`config.mk`:
```
export PLATFORM = ihp-sg13g2
export DESIGN_NAME = regfile_stream_decoder
export DESIGN_NICKNAME = d
export VERILOG_FILES = /design/src/rtl/regfile_stream_decoder.sv
export SDC_FILE = /design/constraint.sdc
export NUM_CORES = 1
export LEC_CHECK = 0
export ABC_AREA = 1
export ABC_CLOCK_PERIOD_IN_PS = 1600
export BUFFER_PORTS_ARGS = -buffer_cell sg13g2_buf_2
export CAP_MARGIN = 5
export CORE_MARGIN = 35
export CORE_UTILIZATION = 55
export DETAILED_ROUTE_END_ITERATION = 16
export GPL_TIMING_DRIVEN = 0
export PLACE_DENSITY = 0.81
export SYNTH_ARGS = -nofsm -noshare
export SYNTH_HDL_FRONTEND = slang
export SYNTH_SLANG_ARGS = --single-unit
```
`constraint.sdc`:
```
create_clock -name clk -period 1.6 [get_ports clk]
set_input_delay 0.4 -clock clk [delete_from_list [all_inputs] [get_ports clk]]
set_output_delay 0.4 -clock clk [all_outputs]
set_load 0.005 [all_outputs]
```
`src/rtl/regfile_stream_decoder.sv`:
```
// Streaming register-record decoder: assembles BEATS input beats into one
// NUM_REGS*REG_WIDTH record, register 0 in the MSBs, with framing-error resync.
module regfile_stream_decoder #(
  parameter int REG_WIDTH  = 32,
  parameter int NUM_REGS   = 10,
  parameter int BEAT_WIDTH = 64
) (
  input  logic                            clk,
  input  logic                            rst_n,
  input  logic                            in_valid,
  output logic                            in_ready,
  input  logic [BEAT_WIDTH-1:0]           in_data,
  input  logic                            in_last,
  output logic                            out_valid,
  input  logic                            out_ready,
  output logic [NUM_REGS*REG_WIDTH-1:0]   out_regs,
  output logic                            err_framing,
  output logic [31:0]                     rec_count
);

  localparam int REC_W = NUM_REGS * REG_WIDTH;
  localparam int BEATS = REC_W / BEAT_WIDTH;
  localparam int BC_W  = (BEATS > 1) ? $clog2(BEATS) : 1;
  localparam logic [BC_W-1:0] LAST_BC = BC_W'(BEATS - 1);
  localparam logic [BC_W-1:0] BC_ONE  = BC_W'(1);

  generate
    if (((REC_W % BEAT_WIDTH) != 0) || (BEATS < 2)) begin : g_bad_params
      $error("regfile_stream_decoder: record width must be a multiple (>=2) of BEAT_WIDTH");
    end
  endgenerate

  typedef enum logic {
    ASSEMBLE = 1'b0,
    DISCARD  = 1'b1
  } state_e;

  state_e                  state_q, state_d;
  logic [BC_W-1:0]         bc_q, bc_d;
  logic [BEAT_WIDTH-1:0]   shadow_q [0:BEATS-2];
  logic [BEAT_WIDTH-1:0]   shadow_d [0:BEATS-2];
  logic                    out_valid_q, out_valid_d;
  logic [REC_W-1:0]        out_regs_q, out_regs_d;
  logic                    err_q, err_d;
  logic [31:0]             rec_count_q, rec_count_d;
  logic [REC_W-1:0]        rec_s;
  logic                    at_last_s;
  logic                    beat_fire_s;

  // The final beat may only enter when the held record is free or draining now.
  assign at_last_s   = (bc_q == LAST_BC);
  assign in_ready    = (state_q == DISCARD) || !(at_last_s && out_valid_q && !out_ready);
  assign beat_fire_s = in_valid && in_ready;

  assign out_valid   = out_valid_q;
  assign out_regs    = out_regs_q;
  assign err_framing = err_q;
  assign rec_count   = rec_count_q;

  // Full record as it would look if the current beat completes it.
  always_comb begin
    rec_s = '0;
    for (int i = 0; i < BEATS - 1; i++) begin
      rec_s[REC_W-1-i*BEAT_WIDTH -: BEAT_WIDTH] = shadow_q[i];
    end
    rec_s[BEAT_WIDTH-1:0] = in_data;
  end

  // Next-state logic for framing FSM, shadow buffer and output holding register.
  always_comb begin
    state_d     = state_q;
    bc_d        = bc_q;
    shadow_d    = shadow_q;
    out_valid_d = out_valid_q;
    out_regs_d  = out_regs_q;
    err_d       = 1'b0;
    rec_count_d = rec_count_q;

    if (out_valid_q && out_ready) begin
      out_valid_d = 1'b0;
      rec_count_d = rec_count_q + 32'd1;
    end else begin
      out_valid_d = out_valid_q;
    end

    case (state_q)
      ASSEMBLE: begin
        if (beat_fire_s) begin
          if (at_last_s) begin
            if (in_last) begin
              out_regs_d  = rec_s;
              out_valid_d = 1'b1;
              bc_d        = '0;
            end else begin
              err_d   = 1'b1;
              bc_d    = '0;
              state_d = DISCARD;
            end
          end else if (in_last) begin
            err_d = 1'b1;
            bc_d  = '0;
          end else begin
            for (int i = 0; i < BEATS - 1; i++) begin
              if (bc_q == BC_W'(i)) begin
                shadow_d[i] = in_data;
              end else begin
                shadow_d[i] = shadow_q[i];
              end
            end
            bc_d = bc_q + BC_ONE;
          end
        end else begin
          bc_d = bc_q;
        end
      end
      DISCARD: begin
        if (beat_fire_s && in_last) begin
          state_d = ASSEMBLE;
          bc_d    = '0;
        end else begin
          state_d = DISCARD;
        end
      end
      default: begin
        state_d = ASSEMBLE;
        bc_d    = '0;
      end
    endcase
  end

  // State and output registers.
  always_ff @(posedge clk or negedge rst_n) begin
    if (!rst_n) begin
      state_q     <= ASSEMBLE;
      bc_q        <= '0;
      out_valid_q <= 1'b0;
      out_regs_q  <= '0;
      err_q       <= 1'b0;
      rec_count_q <= 32'd0;
      for (int i = 0; i < BEATS - 1; i++) begin
        shadow_q[i] <= '0;
      end
    end else begin
      state_q     <= state_d;
      bc_q        <= bc_d;
      out_valid_q <= out_valid_d;
      out_regs_q  <= out_regs_d;
      err_q       <= err_d;
      rec_count_q <= rec_count_d;
      for (int i = 0; i < BEATS - 1; i++) begin
        shadow_q[i] <= shadow_d[i];
      end
    end
  end

endmodule

```
* Yosys cells after proc, flatten, opt, wreduce, memory -nomap -nowiden
Index checks and enable logic that the tools add are counted.
** Word-level totals
- Latch bits :: 0
- Word-level logic and storage cells :: 55
- ROM bits :: 0
- Bits in registers :: 614
- Input bits :: 69
- Output and inout port bits :: 355
- Memories kept :: 0
- Bits in writable memories :: 0
** Cells by class
- Multipliers :: 0
- Shifts and indexed selects :: 0
- Div/mod/pow operators :: 0
- Magnitude comparators :: 0
- Multiplexer cells :: 19
- Add/subtract/negate cells :: 2
- Equal/unequal tests :: 6
- Bitwise logic cells :: 3
- Reduce and logical (&&, ||, !) cells :: 15
** Operator list (count)
- $add A32 B1 Y32 const B :: 1
- $reduce_and A5 Y1 :: 4
- $mux W1 :: 13
- $mux W3 :: 4
- $eq A3 B2 Y1 const B :: 2
- $pmux W3 S2 :: 1
- $logic_and A1 B1 Y1 :: 5
- $reduce_and A4 Y1 :: 1
- $add A3 B1 Y3 const B :: 1
- $eq A3 B1 Y1 const B :: 1
- $eq A3 B3 Y1 const B :: 1
- $logic_not A3 Y1 :: 1
- $not A1 Y1 :: 3
- $logic_not A1 Y1 :: 2
- $ne A2 B1 Y1 const B :: 1
- $ne A2 B2 Y1 const B :: 1
- $pmux W1 S2 :: 1
- $reduce_and A2 Y1 :: 1
- $logic_or A1 B1 Y1 :: 1

* Longest topological paths before layout
Gate-level depths: netlist of the first run.
- Depth in word-level cells :: 9
- Depth in mapped cells :: 12
- Depth with buffers taken out :: 10

* Worst setup path before layout of the first run
Ideal clock, no wire load.
- Path kind :: input -> register
- From :: input port out_ready
- To :: register rec_count_q[28] (netlist: rec_count[28])
- Arrival time :: 1.224 ns
- Path slack :: 0.258 ns
- Stages on the path :: 11
- Buffers on the path :: 1
- Setup time :: 0.118 ns
- Required time :: 1.482 ns
- Path through :: nand2_2 nor2_2 nand2_2 nor2_2 nand4_1 buf_4 nor2_2 inv_2 nor2_2 nor2_1 nor2_2
** Between the ends
- Longest elaborated chain between the ends :: 1
** Ends and longest elaborated chain
- from (decl) :: line 15 : input logic out_ready,
- $logic_and A1 B1 Y1 :: line 79 : if (out_valid_q && out_ready) begin
- to (signal assigned) :: line 149 : rec_count_q <= rec_count_d;
- to (decl) :: line 45 : logic [31:0] rec_count_q, rec_count_d;
Every way passes these cells.
A chain may end at the register's enable or synchronous reset.

* Final worst setup path of the first run
- From :: register bc_q[0]
- To :: register shadow_q, in the netlist rec_s[155]
** Between the ends
- Longest elaborated chain between the ends :: 7
- Elaborated cells on any way between the ends :: 9
- Classes of those cells :: eq/ne (2); bitwise (1); reduce/logical (6)
** Ends and longest elaborated chain
- from (decl) :: line 39 : logic [BC_W-1:0] bc_q, bc_d;
- from (signal assigned) :: line 135 : bc_q <= '0;
- from (signal assigned) :: line 145 : bc_q <= bc_d;
- $eq A3 B3 Y1 :: line 51 : assign at_last_s = (bc_q == LAST_BC);
- $logic_and A1 B1 Y1 (2 in series) :: line 52 : assign in_ready = (state_q == DISCARD) || !(at_last_s && out_valid_q && !out_ready);
- $logic_not A1 Y1 :: line 52
- $logic_or A1 B1 Y1 :: line 52
- $logic_and A1 B1 Y1 :: line 53 : assign beat_fire_s = in_valid && in_ready;
- $reduce_and A5 Y1 (no line) (*)
- to (signal, indexed assignment) :: line 151 : shadow_q[i] <= shadow_d[i];
- to (decl) :: line 40 : logic [BEAT_WIDTH-1:0] shadow_q [0:BEATS-2];
Mark *: on every way between the ends. The rest lies on a longest branch, timed or not.

==> out/metrics.cfg, run 1 <==
[cts]
clock_sinks = 614
path_clk_slew_ns = 0.03
cts_inserted_buffers = 94
cts_tree = done
cts_buffer_depth = 3
clk_latency_ns = 0.34
htreeDepth = 4
root_buffer = buf_16

[power_and_ir_drop]
cell_internal_pwr_w = 0.0424
p_comb_share_pct = 19.3
pwr_density_cell_mw_per_mm2 = 883
clockPowerShare_pct = 24.4
p_sw_w = 0.0128
leakage_nw = 1890
ir_worst_vdd_mv = 14.2
switching_share_pct = 23.3
pwr-share-seq_pct = 56.3

[final_layout]
fin_util_pct = 76.7
drive_gt1_share_pct = 34.7
diodes = 0
final_common_cell = dfrbpq_1
fin_nets = 3302
fill_cells = 2711
mostFrequentLayoutCells = dfrbpq_1, o21ai_1, buf_2, inv_1, nand2_1
syn_to_final_growth_pct = 37.1
postLayoutCellArea_sq_mm = 0.0626

[placement]
dpl.hpwl_um = 92100
port_buffers = 423
placed_area_sq_mm = 0.0512
place_ws_ns = -1.43
gp_congestion = 0.619

[synthesis]
synth_seq_area_share_pct = 65.9
synth-main-ff-cell = dfrbpq_1
mappedNetlistArea_sq_mm = 0.0456
synth-seq-cells = 614
synth_nets = 2431
netlist-cell-type-count = 24
yosysWarnings = 1
netlist_instances = 2362
syn_avg_cell_area_sq_um = 19.3

[floorplan]
die_y_um = 358
io_pins = 424
n_tap_cell = 0
core_region_area_sq_mm = 0.0815
die_w_um = 358
start_util_pct = 56.0
die_area_sq_mm = 0.128
rows = 75

[sta]
period_share_pct = 109
finalHoldViolations = 0
fin_skew_ns = 0.00998
tightest_slew_ns = 0.291
fin_crit_ns = 1.75
slew_headroom_pct = 88.4
setup_ws_ns = -0.151
setup_viol = 197
max_freq_mhz = 571
final_max_slew_viol_count = 0
rsz0062_at_grt = yes
drv_fanout = 1

[drt]
vias = 21400
ant_nets = 0
drt-pass1-iter-count = 6
viasPerCell = 6.60
routed_wl_um = 135000
drc_errors = 0
wire_per_inst_um = 41.8
drt_iter0_drc = 1583

[global_route]
antenna_found_initial = 0
grt_overflow = 0
track_usage_pct = 11.9
grt_max_degree = 17
grt_pass1_vias = 20200
grt_pass1_wl_um = 171000

[critical_path]
critPathCaptureType = register
worst-path-max-fanout = 8
crit_arrival_ns = 1.93
path_class = register to register
required_ns = 1.78
cp-start-kind = register

[status]
status = finished, violations left
violations = max-fanout violations, negative setup slack

[min_path]
holdCritPathClass = primary input to register

[flow_run]
maxCapViolCount = 0

-- path summary, 6_finish.rpt --
kind,start,end,slack [ns],cells past startpoint
worst min-delay path,out_ready,out_valid$_DFF_PN0_,0.25,2
worst max-delay path,bc_q[0]$_DFFE_PN0P_,rec_s[155]$_DFFE_PN0P_,-0.15,15
worst max register to register,bc_q[0]$_DFFE_PN0P_,rec_s[155]$_DFFE_PN0P_,-0.15,15
worst min register to register,out_regs[166]$_DFFE_PN0P_,out_regs[166]$_DFFE_PN0P_,0.28,2
min in group asynchronous,rst_n,rec_s[285]$_DFFE_PN0P_,0.62,2
max in group asynchronous,rst_n,out_regs[286]$_DFFE_PN0P_,0.24,5
-- per-layer routing --
layer | vias to the layer above | global-route usage [%] | routed length (um) | part of all wire [%]
Metal4 | 30 | 0.433 | 8340 | 6.2
Metal1 | 9723 | - | - | -
Metal3 | 1128 | 21.5 | 63800 | 47
Metal2 | 10500 | 26.3 | 62600 | 46
Metal5 | - | 0 | 272 | 0.20
-- final cells by class --
cell class              count  area [sq um]  share of cell area, %
plain buffers             122          3760                   6.01
multi-input cells        1268         11600                   18.5
clock inverters             1          7.26                 0.0116
clock buffers              97          4400                   7.03
flip-flops and latches    614         30100                   48.1
repair buffers            784         10900                   17.3
inverters                 349          1900                   3.04
-- synth_stat cells, drive strengths merged, types with 4 or more instances --
| cell type | instances | area share [%] |
|---|---|---|
| xor2 | 7 | 0.22 |
| buf | 131 | 6.0 |
| nor2b | 5 | 0.099 |
| o21ai | 580 | 12 |
| dfrbpq | 614 | 66 |
| a21oi | 15 | 0.30 |
| nor2 | 23 | 0.44 |
| inv | 349 | 4.2 |
| xnor2 | 11 | 0.35 |
| nand3 | 12 | 0.24 |
| nand2b | 4 | 0.080 |
| nand2 | 601 | 10 |
| nor3 | 4 | 0.11 |
-- cells by family (layout without fill, tap and decap cells) --
logic type	Yosys count	in the layout	share of synthesized area, %
buf+inv	480	1353	10.2
xor+xnor	18	18	0.573
flops	614	614	65.9
compound gates	595	595	11.8
simple gates	655	655	11.5
-- sequential cells by signal, indices dropped and copies added, names as in the netlist --
signal,cells
out_regs,320
rec_s,256
rec_count,32
bc_q,3
err_framing,1
out_valid,1
state_q,1
-- power groups by stage --
stage | Combinational, W | Sequential, W | Clock, W
detailed placement | 0.00834 | 0.0307 | 0
global route | 0.0115 | 0.0314 | 0.0139
floorplan | 0.00390 | 0.0303 | 0
CTS | 0.00870 | 0.0306 | 0.0133
global placement | 0.00775 | 0.0311 | 0
finish | 0.0106 | 0.0311 | 0.0135
-- what timing repair did --
item                       in CTS  in global routing
setup buffers                  40                108
setup endpoints to repair     563                531
hold buffers                    0                  0
pin swaps                       5                 24
resized for setup             160                566
-- worst max-delay path, stage by stage (launching register included) --
cell      delay (ns)
dfrbpq_2        0.20
nor2_2          0.05
nand2_2         0.04
buf_2           0.08
nor2_2          0.04
nand3b_1        0.06
nand2_2         0.11
nor2_2          0.18
nand3_1         0.15
buf_4           0.14
buf_16          0.09
buf_16          0.10
buf_16          0.08
buf_16          0.07
buf_16          0.07
o21ai_1         0.13
-- through the flow --
stage | hold slack, ns | setup TNS (ns) | power, W | instances
2_1_floorplan | 0.267 | 0 | 0.0342 | 2362
3_3_place_gp | 0.274 | -3610.67 | 0.0388 | 2785
3_5_place_dp | 0.275 | -481.56 | 0.0391 | 3023
4_1_cts | 0.204 | -0.153 | 0.0526 | 3157
5_1_grt | 0.222 | -44.31 | 0.0568 | 3235
6_report | 0.254 | -7.69 | 0.0552 | 3235
No activity file was read; power rests on OpenSTA's default activity.
==> inputs of run 2 (changes only) <==
--- a/config.mk
+++ b/config.mk
@@ -10,10 +10,9 @@
 export BUFFER_PORTS_ARGS = -buffer_cell sg13g2_buf_2
 export CAP_MARGIN = 5
 export CORE_MARGIN = 35
-export CORE_UTILIZATION = 55
+export CORE_UTILIZATION = 35
 export DETAILED_ROUTE_END_ITERATION = 16
 export GPL_TIMING_DRIVEN = 0
-export PLACE_DENSITY = 0.81
 export SYNTH_ARGS = -nofsm -noshare
 export SYNTH_HDL_FRONTEND = slang
 export SYNTH_SLANG_ARGS = --single-unit
==> run 2 against run 1 <==
  * The flow still finishes with violations (max-fanout violations, negative setup slack)
  * Global-route usage fell by 3.6 points
  * Sequential cell count did not move
  * First-iteration DRC count fell by 31%
  * Clock power barely moved
  * Core utilization fell by 30 points
  * Fmax rose by 8.6%
  * Die area rose by 45%
  * Count of clock-buffer cells in the layout did not move
  * Routed wire length fell by 8.7%
  * Sequential power fell by 2%
  * Clock skew rose by 0.026 ns
  * Total power fell by 3.9%
  * Critical endpoint is now out_regs[306]$_DFFE_PN0P_
==> out/metrics.cfg, run 2 (synthesized netlist as in run 1, its figures left out) <==
[status]
status = finished, violations left
violations = max-fanout violations, negative setup slack

[critical_path]
crit_arrival_ns = 1.84
r2r_end = out_regs[306]$_DFFE_PN0P_
critPathLaunch = bc_q[1]$_DFFE_PN0P_
crit_family = simple AND/OR/NAND/NOR gates
worst-path-max-fanout = 8
timing.rr.start = bc_q[1]$_DFFE_PN0P_
critPathCaptureType = register
cpPeakStageDelay_ns = 0.18
path_depth = 16
crit_slowest_cell = dfrbpq_2
path_buf_inv = 7
worstSetupEndpoint = out_regs[306]$_DFFE_PN0P_
reg2reg_setup_slack_ns = -0.01
worst_r2r_path_depth = 16
required_ns = 1.83
crit_chain = nor2_2 > nand2_2 > nor2_2 > nand3b_1 > nand2_2 > nor2_2 > nand2_2 > buf_8 > buf_16 > buf_16 > buf_16 > buf_2 > buf_8 > buf_8 > nand2_1 > o21ai_1
cp-start-kind = register
path_class = register to register

[sta]
slew_headroom_pct = 88.4
finalHoldViolations = 0
setup_ws_ns = -0.0119
fin_skew_ns = 0.0364
fin_crit_ns = 1.61
final_max_slew_viol_count = 0
setup_viol = 8
max_freq_mhz = 620
tightest_slew_ns = 0.292
drv_fanout = 1
period_share_pct = 101
rsz0062_at_grt = yes

[cts]
path_clk_slew_ns = 0.03
clock_sinks = 614
clk_latency_ns = 0.36
cts_inserted_buffers = 94
cts_buffer_depth = 3
root_buffer = buf_16
htreeDepth = 4
cts_tree = done
cts_hold_buffers = 0

[global_route]
grt_pass1_wl_um = 169000
grt_overflow = 0
antenna_found_initial = 0
grt_max_degree = 17
grt_pass1_vias = 19500
track_usage_pct = 8.37
gr-usage-metal3_pct = 13.6
top_usage_layer = Metal2
grt_util_metal2_pct = 20.2
grt_use_metal4_pct = 0.242

[drt]
viasPerCell = 5.93
drc_errors = 0
ant_nets = 0
wire_per_inst_um = 38.6
drt-pass1-iter-count = 5
drt_iter0_drc = 1100
vias = 18900
routed_wl_um = 123000

[final_layout]
largest_register_ffs = 320
drive_gt1_share_pct = 30.2
syn_to_final_growth_pct = 32.6
fin_nets = 3260
postLayoutCellArea_sq_mm = 0.0605
diodes = 0
final_common_cell = dfrbpq_1
mostFrequentLayoutCells = dfrbpq_1, o21ai_1, buf_2, nand2_1, inv_1

[floorplan]
die_area_sq_mm = 0.186
start_util_pct = 35.6
n_tap_cell = 0
rows = 94
core_region_area_sq_mm = 0.128
io_pins = 424
die_w_um = 431
die_y_um = 431

[placement]
placed_area_sq_mm = 0.0512
port_buffers = 423
gp_congestion = 0.549
dpl.hpwl_um = 95600

[min_path]
holdCritPathClass = primary input to register

[power_and_ir_drop]
leakage_nw = 4760
pwr_density_cell_mw_per_mm2 = 877
ir_worst_vdd_mv = 44.5
power_w = 0.0531

[flow_run]
maxCapViolCount = 0

[run 2: cell count changes in the layout (fill, tap and decap cells not counted)]
cell     before  now
nor3_2        3    2
nand2_1     320  465
inv_1       347  348
inv_2         3    2
nand2_2     281  136
buf_1       177  148
buf_4        23   30
buf_2       462  481
nor3_1        1    2
buf_8       104   96
buf_16      237  206
[run 2: through the flow]
stage / setup TNS (ns) / hold WS, ns / std cells / util (%) / setup slack [ns]
final: -0.0603 / 0.243 / 3193 / 47.2 / -0.0119
after global routing: -5.29 / 0.126 / 3193 / 47.2 / -0.0771
after CTS: -2.51 / 0.144 / 3152 / 45.4 / -0.0614
after detailed placement: -613.78 / 0.278 / 3020 / 39.9 / -1.65
after global placement: -3949.31 / 0.273 / 2785 / 38.6 / -6.89
after floorplan: 0 / 0.267 / 2362 / - / 0.258
[run 2: what timing repair did]
| item | in CTS | in global routing |
|---|---|---|
| endpoints found under the hold margin | 0 | 0 |
| gates resized for setup | 306 | 174 |
| pin swaps | 8 | 16 |
| setup endpoints to repair | 591 | 447 |
| setup buffers | 43 | 53 |
[run 2: worst min-delay path by stage]
stage	slack, ns	startpoint	end	cells past startpoint
floorplan	0.27	rec_s[171]$_DFFE_PN0P_	rec_s[171]$_DFFE_PN0P_	2
global placement	0.27	rec_count[31]$_DFFE_PN0P_	rec_count[31]$_DFFE_PN0P_	1
detailed placement	0.28	out_regs[225]$_DFFE_PN0P_	out_regs[225]$_DFFE_PN0P_	2
CTS	0.14	out_ready	out_valid$_DFF_PN0_	2
global route	0.13	in_data[45]	rec_s[109]$_DFFE_PN0P_	3
finish	0.24	out_ready	out_valid$_DFF_PN0_	2
[run 2: routing by layer]
layer	up-vias	wire length [um]
Metal5	-	6
Metal4	2	3380
Metal3	346	54800
Metal2	8946	65200
Metal1	9640	-
[run 2: layout make-up]
cell class	instances	area, sq um
fill	7179	67800
sequential	614	30100
multi-input combinational	1268	11000
timing repair buffer	745	9900
clock buffer	97	4400
buffer	119	3190
inverter	349	1900
clock inverter	1	7.26
[run 2: report_power, final]
part           total, W  switching (W)  internal [W]
registers        0.0305        0.00189        0.0286
logic           0.00909        0.00482       0.00427
clock network    0.0134        0.00462       0.00881
total            0.0531         0.0113        0.0417
